`src/rtl/spi_flash_read_seq_if.sv`:
```
// Register-port bus between the read sequencer (master) and the SPI interface block (slave).
interface spi_flash_read_seq_if;
    logic [1:0] bus2ip_addr;
    logic [8:0] bus2ip_data;
    logic       bus2ip_wr;
    logic       bus2ip_rd;
    logic [7:0] ip2bus_data;
    logic       ip2bus_wrack;
    logic       ip2bus_rdack;

    modport master (
        output bus2ip_addr,
        output bus2ip_data,
        output bus2ip_wr,
        output bus2ip_rd,
        input  ip2bus_data,
        input  ip2bus_wrack,
        input  ip2bus_rdack
    );

    modport slave (
        input  bus2ip_addr,
        input  bus2ip_data,
        input  bus2ip_wr,
        input  bus2ip_rd,
        output ip2bus_data,
        output ip2bus_wrack,
        output ip2bus_rdack
    );
endinterface

```
`src/rtl/spi_flash_read_seq.sv`:
```
// Serial-flash READ (0x03) sequencer: drives the SPI block's register port and
// streams the returned payload bytes out on a valid/ready interface.
module spi_flash_read_seq #(
    parameter logic [1:0]  FREQ    = 2'b00,
    parameter int unsigned TIMEOUT = 1024
) (
    input  logic        clk,
    input  logic        rst,
    input  logic        start,
    input  logic [23:0] addr,
    input  logic [15:0] len,
    output logic        busy,
    output logic        done,
    output logic        err,
    output logic [7:0]  rd_byte,
    output logic        rd_valid,
    input  logic        rd_ready,
    spi_flash_read_seq_if.master bus
);
    localparam int unsigned WD_W      = $clog2(TIMEOUT) + 1;
    localparam int unsigned IDX_W     = 17;
    localparam int unsigned HDR_BYTES = 4;
    localparam logic [1:0]  REG_CMD   = 2'd0;
    localparam logic [1:0]  REG_STAT  = 2'd1;
    localparam logic [1:0]  REG_TX    = 2'd2;
    localparam logic [1:0]  REG_RX    = 2'd3;
    localparam logic [7:0]  CMD_READ  = 8'h03;

    typedef enum logic [2:0] {IDLE, CFG, TXW, POLL, RXR, EMIT, GAP, FIN} state_t;

    state_t             state_q, state_d;
    state_t             gap_tgt_q, gap_tgt_d;
    logic               poll_rpt_q, poll_rpt_d;
    logic [IDX_W-1:0]   idx_q, idx_d;
    logic [IDX_W-1:0]   last_q, last_d;
    logic [23:0]        addr_q, addr_d;
    logic [WD_W-1:0]    wd_q, wd_d;
    logic               busy_q, busy_d;
    logic               done_q, done_d;
    logic               err_q, err_d;
    logic [7:0]         rd_byte_q, rd_byte_d;
    logic               rd_valid_q, rd_valid_d;
    logic               wr_q, wr_d;
    logic               rd_q, rd_d;
    logic [1:0]         reg_q, reg_d;
    logic [8:0]         wdata_q, wdata_d;
    logic               abort;
    logic               wd_expired;

    // TX FIFO word for frame byte k; bit 8 closes the chip-select frame.
    function automatic logic [8:0] frame_word(input logic [IDX_W-1:0] k,
                                              input logic [IDX_W-1:0] last,
                                              input logic [23:0]      a);
        logic [7:0] b;
        if (k == IDX_W'(0))      b = CMD_READ;
        else if (k == IDX_W'(1)) b = a[23:16];
        else if (k == IDX_W'(2)) b = a[15:8];
        else if (k == IDX_W'(3)) b = a[7:0];
        else                     b = 8'h00;
        return {(k == last), b};
    endfunction

    // State and all registered outputs.
    always_ff @(posedge clk) begin
        if (rst) begin
            state_q    <= IDLE;
            gap_tgt_q  <= TXW;
            poll_rpt_q <= 1'b0;
            idx_q      <= '0;
            last_q     <= '0;
            addr_q     <= '0;
            wd_q       <= '0;
            busy_q     <= 1'b0;
            done_q     <= 1'b0;
            err_q      <= 1'b0;
            rd_byte_q  <= '0;
            rd_valid_q <= 1'b0;
            wr_q       <= 1'b0;
            rd_q       <= 1'b0;
            reg_q      <= '0;
            wdata_q    <= '0;
        end else begin
            state_q    <= state_d;
            gap_tgt_q  <= gap_tgt_d;
            poll_rpt_q <= poll_rpt_d;
            idx_q      <= idx_d;
            last_q     <= last_d;
            addr_q     <= addr_d;
            wd_q       <= wd_d;
            busy_q     <= busy_d;
            done_q     <= done_d;
            err_q      <= err_d;
            rd_byte_q  <= rd_byte_d;
            rd_valid_q <= rd_valid_d;
            wr_q       <= wr_d;
            rd_q       <= rd_d;
            reg_q      <= reg_d;
            wdata_q    <= wdata_d;
        end
    end

    // Next-state and next-output logic; every bus access is followed by a strobe-free GAP.
    always_comb begin
        state_d    = state_q;
        gap_tgt_d  = gap_tgt_q;
        poll_rpt_d = poll_rpt_q;
        idx_d      = idx_q;
        last_d     = last_q;
        addr_d     = addr_q;
        wd_d       = wd_q;
        busy_d     = busy_q;
        done_d     = 1'b0;
        err_d      = err_q;
        rd_byte_d  = rd_byte_q;
        rd_valid_d = rd_valid_q;
        wr_d       = wr_q;
        rd_d       = rd_q;
        reg_d      = reg_q;
        wdata_d    = wdata_q;
        abort      = 1'b0;
        wd_expired = (wd_q >= WD_W'(TIMEOUT - 1));

        unique case (state_q)
            IDLE: begin
                if (start) begin
                    if (len == 16'd0) begin
                        done_d = 1'b1;
                    end else begin
                        addr_d  = addr;
                        last_d  = IDX_W'(len) + IDX_W'(HDR_BYTES - 1);
                        idx_d   = '0;
                        err_d   = 1'b0;
                        busy_d  = 1'b1;
                        wr_d    = 1'b1;
                        reg_d   = REG_CMD;
                        wdata_d = {7'b0, FREQ};
                        wd_d    = '0;
                        state_d = CFG;
                    end
                end
            end
            CFG: begin
                if (bus.ip2bus_wrack) begin
                    wr_d      = 1'b0;
                    gap_tgt_d = TXW;
                    state_d   = GAP;
                end else if (wd_expired) begin
                    abort = 1'b1;
                end else begin
                    wd_d = wd_q + WD_W'(1);
                end
            end
            TXW: begin
                if (bus.ip2bus_wrack) begin
                    wr_d       = 1'b0;
                    gap_tgt_d  = POLL;
                    poll_rpt_d = 1'b0;
                    state_d    = GAP;
                end else if (wd_expired) begin
                    abort = 1'b1;
                end else begin
                    wd_d = wd_q + WD_W'(1);
                end
            end
            POLL: begin
                if (bus.ip2bus_rdack) begin
                    rd_d    = 1'b0;
                    state_d = GAP;
                    if (bus.ip2bus_data[0]) begin
                        gap_tgt_d  = POLL;
                        poll_rpt_d = 1'b1;
                    end else begin
                        gap_tgt_d = RXR;
                    end
                end else if (wd_expired) begin
                    abort = 1'b1;
                end else begin
                    wd_d = wd_q + WD_W'(1);
                end
            end
            RXR: begin
                if (bus.ip2bus_rdack) begin
                    rd_d = 1'b0;
                    if (idx_q < IDX_W'(HDR_BYTES)) begin
                        idx_d     = idx_q + IDX_W'(1);
                        gap_tgt_d = TXW;
                        state_d   = GAP;
                    end else begin
                        rd_byte_d  = bus.ip2bus_data;
                        rd_valid_d = 1'b1;
                        state_d    = EMIT;
                    end
                end else if (wd_expired) begin
                    abort = 1'b1;
                end else begin
                    wd_d = wd_q + WD_W'(1);
                end
            end
            EMIT: begin
                if (rd_ready) begin
                    rd_valid_d = 1'b0;
                    if (idx_q == last_q) begin
                        done_d  = 1'b1;
                        state_d = FIN;
                    end else begin
                        idx_d   = idx_q + IDX_W'(1);
                        wr_d    = 1'b1;
                        reg_d   = REG_TX;
                        wdata_d = frame_word(idx_d, last_q, addr_q);
                        wd_d    = '0;
                        state_d = TXW;
                    end
                end
            end
            GAP: begin
                state_d = gap_tgt_q;
                unique case (gap_tgt_q)
                    TXW: begin
                        wr_d    = 1'b1;
                        reg_d   = REG_TX;
                        wdata_d = frame_word(idx_q, last_q, addr_q);
                        wd_d    = '0;
                    end
                    POLL: begin
                        rd_d  = 1'b1;
                        reg_d = REG_STAT;
                        // The watchdog spans the whole polling sequence, not each poll.
                        if (!poll_rpt_q)     wd_d  = '0;
                        else if (wd_expired) abort = 1'b1;
                        else                 wd_d  = wd_q + WD_W'(1);
                    end
                    RXR: begin
                        rd_d  = 1'b1;
                        reg_d = REG_RX;
                        wd_d  = '0;
                    end
                    default: begin
                        busy_d  = 1'b0;
                        state_d = IDLE;
                    end
                endcase
            end
            FIN: begin
                busy_d  = 1'b0;
                state_d = IDLE;
            end
            default: begin
                busy_d  = 1'b0;
                wr_d    = 1'b0;
                rd_d    = 1'b0;
                state_d = IDLE;
            end
        endcase

        // Watchdog abort: drop strobes and finish with an error.
        if (abort) begin
            wr_d    = 1'b0;
            rd_d    = 1'b0;
            err_d   = 1'b1;
            done_d  = 1'b1;
            state_d = FIN;
        end
    end

    assign busy            = busy_q;
    assign done            = done_q;
    assign err             = err_q;
    assign rd_byte         = rd_byte_q;
    assign rd_valid        = rd_valid_q;
    assign bus.bus2ip_wr   = wr_q;
    assign bus.bus2ip_rd   = rd_q;
    assign bus.bus2ip_addr = reg_q;
    assign bus.bus2ip_data = wdata_q;
endmodule

```
`src/flat_wrapper.sv`:
```
// flat-port wrapper written by rule: the top's interface ports become plain ports
module spi_flash_read_seq_flat 
#(
    parameter logic [1:0]  FREQ    = 2'b00,
    parameter int unsigned TIMEOUT = 1024
)
  (clk, rst, start, addr, len, busy, done, err, rd_byte, rd_valid, rd_ready, bus_bus2ip_addr, bus_bus2ip_data, bus_bus2ip_wr, bus_bus2ip_rd, bus_ip2bus_data, bus_ip2bus_wrack, bus_ip2bus_rdack);
  spi_flash_read_seq_if bus_i ();
  input  logic clk;
  input  logic rst;
  input  logic start;
  input  logic [23:0] addr;
  input  logic [15:0] len;
  output logic busy;
  output logic done;
  output logic err;
  output logic [7:0] rd_byte;
  output logic rd_valid;
  input  logic rd_ready;
  output wire logic [$bits(bus_i.bus2ip_addr)-1:0] bus_bus2ip_addr;
  output wire logic [$bits(bus_i.bus2ip_data)-1:0] bus_bus2ip_data;
  output wire logic [$bits(bus_i.bus2ip_wr)-1:0] bus_bus2ip_wr;
  output wire logic [$bits(bus_i.bus2ip_rd)-1:0] bus_bus2ip_rd;
  input wire logic [$bits(bus_i.ip2bus_data)-1:0] bus_ip2bus_data;
  input wire logic [$bits(bus_i.ip2bus_wrack)-1:0] bus_ip2bus_wrack;
  input wire logic [$bits(bus_i.ip2bus_rdack)-1:0] bus_ip2bus_rdack;
  assign bus_bus2ip_addr = bus_i.bus2ip_addr;
  assign bus_bus2ip_data = bus_i.bus2ip_data;
  assign bus_bus2ip_wr = bus_i.bus2ip_wr;
  assign bus_bus2ip_rd = bus_i.bus2ip_rd;
  assign bus_i.ip2bus_data = bus_ip2bus_data;
  assign bus_i.ip2bus_wrack = bus_ip2bus_wrack;
  assign bus_i.ip2bus_rdack = bus_ip2bus_rdack;
  spi_flash_read_seq #(.FREQ(FREQ), .TIMEOUT(TIMEOUT)) u_core (.clk(clk), .rst(rst), .start(start), .addr(addr), .len(len), .busy(busy), .done(done), .err(err), .rd_byte(rd_byte), .rd_valid(rd_valid), .rd_ready(rd_ready), .bus(bus_i));
endmodule
```
`config.mk`:
```
export PLATFORM = asap7
export DESIGN_NAME = spi_flash_read_seq_flat
export DESIGN_NICKNAME = d
export VERILOG_FILES = /design/src/rtl/spi_flash_read_seq_if.sv /design/src/rtl/spi_flash_read_seq.sv /design/src/flat_wrapper.sv
export SDC_FILE = /design/constraint.sdc
export NUM_CORES = 1
export LEC_CHECK = 0
export ABC_CLOCK_PERIOD_IN_PS = 600
export BUFFER_PORTS_ARGS = -buffer_cell BUFx2_ASAP7_75t_R
export CORE_MARGIN = 0.5
export CORE_UTILIZATION = 55
export CORNER = TC
export DETAILED_ROUTE_END_ITERATION = 12
export PLACE_DENSITY = 0.75
export RECOVER_POWER = 100
export REMOVE_ABC_BUFFERS = 1
export SLEW_MARGIN = 10
export SYNTH_ARGS = -nofsm -noshare
export SYNTH_HDL_FRONTEND = slang
export SYNTH_SLANG_ARGS = --single-unit
```
`constraint.sdc`:
```
# times in ps, capacitances in fF
create_clock -name clk -period 600 [get_ports clk]
set_input_delay 60 -clock clk [delete_from_list [all_inputs] [get_ports clk]]
set_output_delay 60 -clock clk [all_outputs]
set_load 5 [all_outputs]
```
* Word level (Yosys, flattened, before mapping)
Cells that the tools add are included.
Storage, ports and cells: flip-flop bits (word level) 101, input port bits 54, output and inout bits 25, logic and storage cells 193
Operators by class: equal/unequal tests 45, reduce and logical (&&, ||, !) cells 35, bitwise gates (word level) 2, multiplexer cells 90, add/sub/neg operators 3, order comparisons 2
Operators by type and width (count):
- two-way mux 17 bit | 6
- two-way mux 11 bit | 8
- == test 17 x 2 -> 1 bit, second input constant | 4
- two-way mux 8 bit | 8
- case mux 11 bit (5 select lines) | 1
- case mux 17 bit (3 select lines) | 1
- two-way mux 3 bit | 15
- two-way mux 9 bit | 5
- == test 17 x 1 -> 1 bit, second input constant | 2
- == test 17 bit | 2
- logical NOT 17 bit | 2
- inequality test 2 bit, second input constant | 15
- two-way mux 1 bit | 28
- case mux 9 bit (3 select lines) | 1
- AND reduction 6 bit | 4
- case mux 11 bit (2 select lines) | 1
- case mux 3 bit (7 select lines) | 1
- inequality test 3 x 2 -> 1 bit, second input constant | 6
- adder 16 x 2 -> 17 bit, second input constant | 1
- adder 17 x 1 -> 17 bit, second input constant | 1
- less-than comparator 17 x 3 -> 1 bit, second input constant | 1
- logical NOT 16 bit | 1
- == test 3 bit, second input constant | 5
- AND reduction 7 bit | 2
- other kinds (24) | 56

* Logic depth before layout (Yosys ltp)
Gate-level depths: netlist (run 1).
depth after elaboration 9, mapped depth 10, depth with buffers taken out 7

* Worst setup path before layout (run 1)
Ideal clock, no wire load.
path kind register to register, from register u_core.idx_q[2], to register u_core.wdata_q[8] (netlist: u_core.bus.bus2ip_data[8]), setup time 17.4 ps, required time 582.6 ps, data arrival time 370.9 ps, stages on the path, launching flop included 9, period minus slack after synthesis 388.3 ps, setup slack 211.7 ps, path buffers 1, cells stage by stage DFFHQNx1 > OR5x1 > BUFx3 > OR3x1 > XNOR2x2 > AND5x1 > AND5x1 > AND5x1 > OA21x2
On the way: cells in the longest elaborated chain, start to end 5, elaborated cells between the ends (all ways) 9, those cells by class add/sub: 1; eq/ne: 3; mux: 4; reduce/logical: 1
Ends and longest elaborated chain:
- start, declared | line spi_flash_read_seq.sv:34 | logic [IDX_W-1:0] idx_q, idx_d;
- start signal, assigned | line spi_flash_read_seq.sv:86 | idx_q <= idx_d;
- adder 17 x 1 -> 17 bit | line spi_flash_read_seq.sv:206 | idx_d = idx_q + IDX_W'(1);
- == test 17 bit | line spi_flash_read_seq.sv:60 | return {(k == last), b};
- two-way mux 9 bit | line spi_flash_read_seq.sv:202 | if (idx_q == last_q) begin
- two-way mux 9 bit | line spi_flash_read_seq.sv:200 | if (rd_ready) begin
- case mux 9 bit (3 select lines) | line spi_flash_read_seq.sv:123 | unique case (state_q)
- end signal, assigned | line spi_flash_read_seq.sv:98 | wdata_q <= wdata_d;
- end, declared | line spi_flash_read_seq.sv:46 | logic [8:0] wdata_q, wdata_d;
Several ways; a longest one is shown, not always the timed one. The select of a mux whose other input is x is not followed. A chain may end at the register's enable or synchronous reset.

* Worst setup path in the final report (run 1)
from register u_core.state_q[0], to register u_core.idx_q[1]
On the way: cells in the longest elaborated chain, start to end 3, elaborated cells between the ends (all ways) 12, those cells by class eq/ne: 8; mux: 1; reduce/logical: 3
Ends and longest elaborated chain:
- start, declared | line spi_flash_read_seq.sv:31 | state_t state_q, state_d;
- start signal, assigned | line spi_flash_read_seq.sv:83 | state_q <= state_d;
- == test 3 bit or logical NOT 3 bit (tied branches) | line spi_flash_read_seq.sv:123
- inequality test 2 x 1 -> 1 bit (no line) (tied with other cells)
- AND reduction 7 bit (no line)
Several ways; a longest one is shown, not always the timed one.

==> results of run 1 <==
-- state kept, by name (all words and copies together) (netlist names), 2 cells and up --
name and count:
u_core.bus.bus2ip_data 9, u_core.idx_q 17, u_core.rd_byte 8, u_core.bus.bus2ip_addr 2
u_core.gap_tgt_q 3, u_core.state_q 3, u_core.addr_q 24, u_core.last_q 17
u_core.wd_q 11
-- metrics by stage --
step | total power, mW | cell area (um2) | worst slack [ps]
3_3_place_gp | 0.837 | 98.1 | 154
5_1_grt | 1.01 | 100 | 92.8
4_1_cts | 0.977 | 100 | 140
2_1_floorplan | 0.773 | 88.9 | 51.9
6_report | 0.979 | 100 | 114
3_5_place_dp | 0.841 | 98.1 | 148
-- worst min path at each step --
stage,start,endpoint,cells after the start
floorplan,u_core.wd_q[1],u_core.wd_q[1],1
global placement,u_core.wd_q[1],u_core.wd_q[1],1
detailed placement,u_core.wd_q[1],u_core.wd_q[1],1
CTS,addr[14],u_core.addr_q[14],2
global route,addr[14],u_core.addr_q[14],2
finish,addr[14],u_core.addr_q[14],2
-- critical path, cell delays in order (launching register included) --
cell and delay [ps]:
DFFHQNx1 114, AND3x1 59, NAND3x1 75, BUFx2 119, NAND2x1 65, AOI211x1 26
-- cell usage in the layout (no fill, tap or decap), drive strengths merged, types with 10 or more instances in the layout --
cell type | netlist | final
OA211 | 76 | 76
INV | 54 | 57
BUF | 48 | 99
OR3 | 43 | 43
XOR2 | 18 | 18
NAND2 | 79 | 79
NOR2 | 25 | 25
AO21 | 35 | 35
AND2 | 24 | 24
OR2 | 19 | 19
AOI21 | 16 | 16
DFFHQN | 101 | 101
XNOR2 | 37 | 37
OA21 | 26 | 26
OR4 | 19 | 19
AND3 | 34 | 34
AO221 | 10 | 10
OAI21 | 13 | 13
AND4 | 15 | 15
-- cell usage after synthesis, types with 6 or more instances --
master,n
AND2x2,24
AND3x1,34
AND4x1,15
AND5x1,9
AO21x1,35
AO221x1,10
AOI211x1,6
AOI21x1,16
BUFx2,44
DFFHQNx1,101
INVx1,54
NAND2x1,79
NAND3x1,6
NOR2x1,25
NOR3x1,7
OA211x2,76
OA21x2,26
OAI21x1,13
OR2x2,19
OR3x1,42
OR4x1,19
XNOR2x2,37
XOR2x2,18
-- per-layer routing --
layer	part of all wire	up-vias
M1	-	2687
M2	0.37	3755
M4	0.084	77
M7	0	-
M6	0	0
M5	0.035	0
M3	0.51	442
-- cells by family (layout without fill, tap and decap cells) --
kind of cell              Yosys count  in the layout  synth area share
DFF                               101            101             0.318
AOI/OAI and AO/OA                 191            191             0.236
buffers and inverters             102            156            0.0640
xor gates and xnor gates           55             55            0.0954
and+or+nand+nor                   282            282             0.286
-- power by group --
part           internal [mW]  leakage [nW]  switching, mW
Combinational          0.245          61.7          0.258
Sequential             0.280          22.5         0.0539
Clock                 0.0722          3.18         0.0697
Total                  0.597          87.4          0.381
-- area by class of cell --
cell class	instances	area, um2
Clock buffer	13	2.11
Clock inverter	3	0.219
Fill cell	860	63.5
Inverter	54	2.36
Multi-Input combinational cell	528	57.1
Sequential cell	101	29.5
Tap cell	94	2.74
Timing Repair Buffer	86	6.33
==> results by group, run 1 <==
Clock tree
  – Post-CTS Hold Fix Bufs: 0
  – CTS Buf Count: 9
  – H-tree Lvls: 3
  – Postcts setup bufs: 0
  – Post-CTS sizing: 0
  – Clk buf depth: 2
  – Clk sink count: 101
  – Clock transition at path regs: 31 ps
  – Root Buffer: BUFx4
  – CTS tree: built
  – Worst skew pair latency: 69 ps

Routing
  – DR WL M3: 959 um
  – WL M2: 711 um
  – DR pass1 iterations: 4
  – Routed Antenna Nets: 0
  – 1st-iter DRT viols: 162
  – Vias per std cell: 7.92
  – M4 wire len: 160 um
  – Total number of vias: 6961
  – Final WL: 1.90 mm
  – Drt drc: 0
  – WL/cell: 2.16 um

STA
  – Worst-Margin Slew: 214 ps
  – Fin crit share: 0.811
  – Fin Setup TNS: 0 ps
  – Max Slew Vio Count: 0
  – Clock Skew: 6.53 ps
  – Crit path time final: 486 ps
  – Slew margin rel.: 0.331
  – Hold WS: 19.7 ps
  – RSZ-0062 raised after global routing: false
  – Final Hold Viols: 0
  – Fmax achieved: 2060 MHz
  – Final setup viols: 0

Die
  – Core footprint: 164 um2
  – Die X-Extent: 14.0 um
  – Die Area: 195 um2
  – IO Count: 79
  – Initial Util: 0.565
  – Die H: 14.0 um
  – FP Rows: 47

Synth
  – Mapped Cells: 731
  – FF+latch count, synth: 101
  – Post-synthesis sequential area ratio: 0.318
  – Netlist cell types: 33
  – Ys flop type: DFFHQNx1
  – Top post-synthesis cells by area: DFFHQNx1 32%, OA211x2 9.6%, NAND2x1 7.5%
  – Post-Syn Area: 92.5 um2
  – Top cell type's share of synthesized area: 0.318
  – Ys async rst share: 0
  – Synth area leader: DFFHQNx1
  – Warnings, synthesis: 1
  – Syn Area/Cell: 0.127 um2

Global route
  – Gr busiest metal: M2
  – GRT M3 Usage: 0.248
  – Total track usage: 0.120
  – Vias in the first global route: 6512
  – Global-route wire length before repair: 3.04 mm
  – GRT M2 Usage: 0.271
  – GRT M4 Usage: 0.0241
  – Gr ovfl total: 0
  – Largest net degree at the start of global routing: 50

Worst setup path
  – Startpoint types: register
  – Reg2reg start: u_core.state_q[0]
  – CP Class: reg -> reg
  – Crit. Startpoint: u_core.state_q[0]
  – R2R setup slack: 114 ps
  – Crit path capture: u_core.idx_q[1]
  – Worst flop-to-flop path endpoint: u_core.idx_q[1]
  – Critical Path RT: 653 ps
  – Worst-path fanout max: 49
  – Worst r2r path cells: 5
  – Worst setup EP type: register
  – Critical Path AT: 539 ps

Power
  – Power per cell area: 9750 mW/mm2
  – Max rail drop VDD: 2370 uV
  – Pleak: 87.4 nW

Placed design
  – Port-buffer cells: 78
  – Placed instance count: 863
  – Final HPWL DP: 1.38 mm
  – Placer Congestion: 0.577

Run status
  – Outcome: complete, no violations

Layout
  – Number of diodes: 0
  – Share of cells above drive strength 1: 0.389
  – Core Util, Final: 0.613
  – Cell Count, Final, Fillers Out: 879
  – Nets: 834
  – Area growth syn-to-layout: 8.46%

Job
  – Max Cap Viol: 0

Worst hold path
  – Hold Crit Class: in -> reg
Power figures use the tool's default switching activity.
==> inputs of run 2 (changes only) <==
ABC_CLOCK_PERIOD_IN_PS = 480   (was 600)
clock period = 480 ps   (was 600 ps; I/O delays follow)
==> run 2 against run 1 <==
Net effect:
- flip-flop and latch count is the same
- critical path type unchanged
- sequential power grew 23%
- critical path depth grew 2
- wire length grew 1.1%
- first-iteration DRC count grew 2.5%
- fmax grew 12%
- cell count grew 0.57%
- via count grew 1.0%
- core utilization shrank 0.062 points
- critical endpoint is now u_core.bus.bus2ip_data[1]
- highest routed layer unchanged
==> results by group, run 2 (synthesis results as in run 1) <==
Run status
  – Outcome: complete, no violations

Die
  – Core footprint: 164 um2
  – Die Area: 195 um2
  – IO Count: 79
  – Die X-Extent: 14.0 um
  – FP Rows: 47
  – Die H: 14.0 um
  – Initial Util: 0.565

Clock tree
  – CTS Buf Count: 9
  – Root Buffer: BUFx4
  – H-tree Lvls: 3
  – Clk sink count: 101
  – Postcts setup bufs: 0
  – Clk buf depth: 2
  – Clock transition at path regs: 31 ps
  – Post-CTS Hold Fix Bufs: 0
  – Post-CTS sizing: 0
  – Worst skew pair latency: 68 ps
  – CTS tree: built

Global route
  – Largest net degree at the start of global routing: 49
  – Gr ovfl total: 0
  – Global-route wire length before repair: 3.07 mm
  – Vias in the first global route: 6540
  – Total track usage: 0.121

Routing
  – WL/cell: 2.17 um
  – Routed Antenna Nets: 0
  – Final WL: 1.92 mm
  – Vias per std cell: 7.95
  – Drt drc: 0
  – 1st-iter DRT viols: 166
  – Total number of vias: 7032
  – DR pass1 iterations: 4

Layout
  – Number of diodes: 0
  – Most flops, register: u_core.addr_q
  – Max FFs per register: 24
  – Reg area: 29.5 um2
  – Highest-count cells in the layout ignoring fill and taps: 101 x DFFHQNx1, 86 x BUFx2, 79 x NAND2x1, 76 x OA211x2, 54 x INVx1
  – # fillers: 869
  – Nets: 839
  – Top flop regs: u_core.addr_q: 24 flops, u_core.idx_q: 17 flops, u_core.last_q: 17 flops
  – Multi-input logic area: 57.1 um2
  – Most common cell after layout, fill and taps aside: DFFHQNx1
  – Final instance area: 100 um2
  – Share of cells above drive strength 1: 0.392
  – Area growth syn-to-layout: 8.35%

Power
  – Pleak: 87.3 nW
  – Tot Pwr: 1.20 mW
  – Power per cell area: 12000 mW/mm2
  – Max rail drop VDD: 2870 uV

STA
  – Worst-Margin Slew: 215 ps
  – Fmax achieved: 2300 MHz
  – Fin Setup TNS: 0 ps
  – RSZ-0062 raised after global routing: false
  – Final Hold Viols: 0
  – Max Slew Vio Count: 0
  – Crit path time final: 434 ps
  – Fin crit share: 0.905
  – Final setup viols: 0
  – Slew margin rel.: 0.328
  – Clock Skew: 5.84 ps

Worst setup path
  – CP Class: reg -> reg
  – Critical Path AT: 486 ps
  – Startpoint types: register
  – Worst-path fanout max: 7
  – Critical Path RT: 532 ps
  – Worst setup EP type: register

Worst hold path
  – Hold Crit Class: in -> reg

Placed design
  – Port-buffer cells: 78
  – DP Area: 98.6 um2
  – Final HPWL DP: 1.42 mm
  – Placer Congestion: 0.600

Job
  – Max Cap Viol: 0
run 2: changes by cell type in the layout (fill, tap and decap cells not counted), sizes merged:
cell | previous run | this run
BUF | 99 | 105
INV | 57 | 56
run 2: final cells by class:
type                            instances  share of cell area
Clock buffer                           14              0.0167
Multi-Input combinational cell        528               0.570
Sequential cell                       101               0.294
Tap cell                               94              0.0273
Timing Repair Buffer                   91              0.0672
Clock inverter                          2             0.00145
Inverter                               54              0.0236
run 2: worst paths after layout:
path	start	endpoint	slack (ps)	cells after the start
worst max-delay path	u_core.idx_q[2]	u_core.bus.bus2ip_data[1]	46	7
worst min-delay path	addr[12]	u_core.addr_q[12]	7	2
worst max register to register	u_core.idx_q[2]	u_core.bus.bus2ip_data[1]	46	7
worst min register to register	u_core.wd_q[1]	u_core.wd_q[1]	53	1
run 2: routing by layer:
layer | up-vias | GRT usage | routed length (um)
M4 | 68 | 0.0200 | 166
M1 | 2697 | - | -
M6 | 0 | 0 | 0
M5 | 0 | 0.0366 | 56
M7 | - | 0 | 0
M3 | 457 | 0.253 | 983
M2 | 3810 | 0.277 | 712
run 2: critical path, cell delays in order (launching register included):
cell and delay, ps:
DFFHQNx1 77, OR5x1 74, OR5x1 67, OR4x1 54
AO221x1 41, OR3x1 47, OA211x2 42, AOI211x1 15
run 2: metrics by stage:
stage / utilization / setup WS (ps) / std cells / hold WS, ps
floorplan: - / -68.1 / 683 / 42.7
global placement: 0.602 / 67.3 / 868 / 52.1
detailed placement: 0.602 / 60.0 / 868 / 53.4
CTS: 0.613 / 55.0 / 884 / 5.38
global route: 0.612 / 37.4 / 884 / 2.85
finish: 0.612 / 45.7 / 884 / 6.83
run 2: power breakdown:
| part | switching [mW] | internal [mW] | leakage, nW |
|---|---|---|---|
| Sequential | 0.0604 | 0.350 | 22.5 |
| Clock | 0.0823 | 0.0658 | 2.29 |
| Combinational | 0.332 | 0.310 | 62.5 |
| Total | 0.474 | 0.726 | 87.3 |
==> inputs of run 3 (changes only) <==
ABC_AREA = 1   (was not set)
==> run 3 against run 2 <==
Net effect:
- first-iteration DRC count is 24% lower
- setup slack worse by 5.4 ps
- final area is 12% higher
- highest routed layer unchanged
- global-route usage down 0.94 points
- wire length shrank 0.31%
- hold slack got worse by 0.21 ps
- critical path type unchanged
- via count rose by 3.9%
==> results by group, run 3 <==
Die
  – Initial Util: 0.560
  – IO Count: 79
  – Die Area: 216 um2
  – Core footprint: 184 um2
  – FP Rows: 50
  – Die H: 14.7 um
  – Die X-Extent: 14.7 um

Clock tree
  – Worst skew pair latency: 69 ps
  – CTS tree: built
  – CTS Buf Count: 9
  – Clock transition at path regs: 32 ps
  – Postcts setup bufs: 0
  – Root Buffer: BUFx4
  – Clk sink count: 101
  – H-tree Lvls: 3
  – Post-CTS sizing: 0
  – Clk buf depth: 2

Routing
  – M4 wire len: 156 um
  – Routed Antenna Nets: 0
  – WL M2: 807 um
  – DR pass1 iterations: 4
  – WL/cell: 1.83 um
  – Vias per std cell: 6.97
  – Final WL: 1.91 mm
  – DR WL M3: 917 um
  – 1st-iter DRT viols: 126
  – Total number of vias: 7306
  – Drt drc: 0

STA
  – Final Hold Viols: 0
  – Slew margin rel.: 0.384
  – Final setup viols: 0
  – Fin crit share: 0.916
  – Crit path time final: 440 ps
  – RSZ-0062 raised after global routing: false
  – Clock Skew: 6.09 ps
  – Fmax achieved: 2270 MHz
  – Max Slew Vio Count: 0
  – Worst-Margin Slew: 197 ps

Synth
  – Mapped Cells: 870
  – Post-synthesis sequential area ratio: 0.285
  – Synth area leader: DFFHQNx1
  – Post-Syn Area: 103 um2
  – Ys flop type: DFFHQNx1
  – Top cells by count, synth: 119 x INVx1, 101 x DFFHQNx1, 94 x NOR2x1
  – FF+latch count, synth: 101
  – Syn Area/Cell: 0.119 um2
  – Top cell type's share of synthesized area: 0.285
  – Top post-synthesis cells by area: DFFHQNx1 28%, NOR2x1 8.0%, NAND2x1 7.0%
  – Most frequent cell after synthesis: INVx1
  – Ys async rst share: 0
  – Netlist cell types: 35
  – Warnings, synthesis: 1

Worst setup path
  – CP Class: reg -> reg
  – Slowest stage delay, CP: 79 ps
  – Startpoint types: register
  – Worst setup EP type: register
  – Critical Path RT: 536 ps
  – Slowest CP cell: DFFHQNx1
  – Buf+Inv Stages, Crit Path: 0
  – Worst-path cell chain: XOR2x2, OR2x2, OR4x1, NOR2x2, NAND2x2, NAND2x1, NOR2x2, NAND2x1, AND3x1
  – Worst-path fanout max: 28
  – Critical Path AT: 496 ps
  – Delay-heaviest family, CP: simple AND/OR/NAND/NOR gates

Job
  – Max Cap Viol: 0

Layout
  – Nets: 997
  – Most common cell after layout, fill and taps aside: INVx1
  – Area growth syn-to-layout: 8.84%
  – Most flops, register: u_core.addr_q
  – Top flop regs: u_core.addr_q: 24 flops, u_core.idx_q: 17 flops, u_core.last_q: 17 flops
  – Highest-count cells in the layout ignoring fill and taps: 117 x INVx1, 101 x BUFx2, 101 x DFFHQNx1, 95 x NOR2x1, 84 x NAND2x1
  – Final instance area: 112 um2
  – Cell Count, Final, Fillers Out: 1048
  – Max FFs per register: 24
  – Share of cells above drive strength 1: 0.322
  – Number of diodes: 0

Global route
  – Largest net degree at the start of global routing: 40
  – Vias in the first global route: 6597
  – Total track usage: 0.112
  – Global-route wire length before repair: 3.11 mm
  – Gr ovfl total: 0

Power
  – Pleak: 94.4 nW
  – Power per cell area: 13200 mW/mm2
  – Max rail drop VDD: 3390 uV
  – Tot Pwr: 1.48 mW

Placed design
  – Placed instance count: 1012
  – Final HPWL DP: 1.45 mm
  – Placer Congestion: 0.591
  – Port-buffer cells: 78
  – DP Area: 109 um2

Worst hold path
  – Hold Crit Class: in -> reg

Run status
  – Outcome: complete, no violations
run 3: cell count changes in the layout (fill, tap and decap cells not counted), sizes merged, moves of 17 or more:
| cell | delta |
|---|---|
| INV | +70 |
| OA211 | -57 |
| OR3 | -29 |
| OA21 | +42 |
| OAI21 | +27 |
| NOR2 | +73 |
| AO21 | +17 |
| XNOR2 | -23 |
| AOI21 | +30 |
run 3: worst reg2reg max path: cells and delay by family, from the launching register on:
family           cells  stage delay, ps
AND/OR/NAND/NOR      8             304
flip-flops           1              79
XOR/XNOR             1              44
run 3: worst paths after layout:
path,start,slack [ps],endpoint,cells after the start
setup / recovery,u_core.idx_q[12],40,u_core.idx_q[2],9
hold / removal,addr[0],7,u_core.addr_q[0],2
setup reg to reg,u_core.idx_q[12],40,u_core.idx_q[2],9
hold reg to reg,u_core.bus.bus2ip_addr[1],53,u_core.bus.bus2ip_addr[1],1
run 3: metrics by stage:
stage               setup WS, ps  utilization  TNS (ps)  hold WS, ps
finish                      40.3        0.610         0         6.62
global route                28.1        0.610         0         1.23
CTS                         68.9        0.611         0         5.31
detailed placement          73.3        0.591         0         53.6
global placement            79.3        0.591         0         53.3
floorplan                   -131            -     -3154         42.7
run 3: cells by family after synthesis:
| group | share of synthesized area |
|---|---|
| buf+inv | 0.0869 |
| xor+xnor | 0.0574 |
| simple gates | 0.307 |
| compound gates | 0.264 |
| flops | 0.285 |
run 3: cell type report:
type                       instances  area, um2
clock buffer                      11       1.43
clock inverter                     5      0.700
fill                            1022       71.9
inverter                         122       5.41
multi-input combinational        604       64.8
sequential                       101       29.5
tap                              100       2.92
timing repair buffer             105       7.79
run 3: metal layers:
| layer | vias up | part of all wire | track usage |
|---|---|---|---|
| M1 | 2989 | - | - |
| M2 | 3921 | 0.42 | 0.282 |
| M3 | 343 | 0.48 | 0.218 |
| M4 | 53 | 0.082 | 0.0207 |
| M5 | 0 | 0.017 | 0.0240 |
| M6 | 0 | 0 | 0 |
| M7 | - | 0 | 0 |
run 3: power breakdown:
part           switching (mW)  total [mW]  internal (mW)  leakage (nW)
combinational           0.521       0.877          0.356          69.4
clock                  0.0917       0.155         0.0631          2.44
sequential             0.0762       0.453          0.376          22.5
total                   0.689        1.48          0.796          94.4
run 3: timing repair:
action                                  4_1_cts  5_1_grt
endpoints found under the setup margin        0        0
hold buffers                                 20        0
endpoints found under the hold margin        20        0
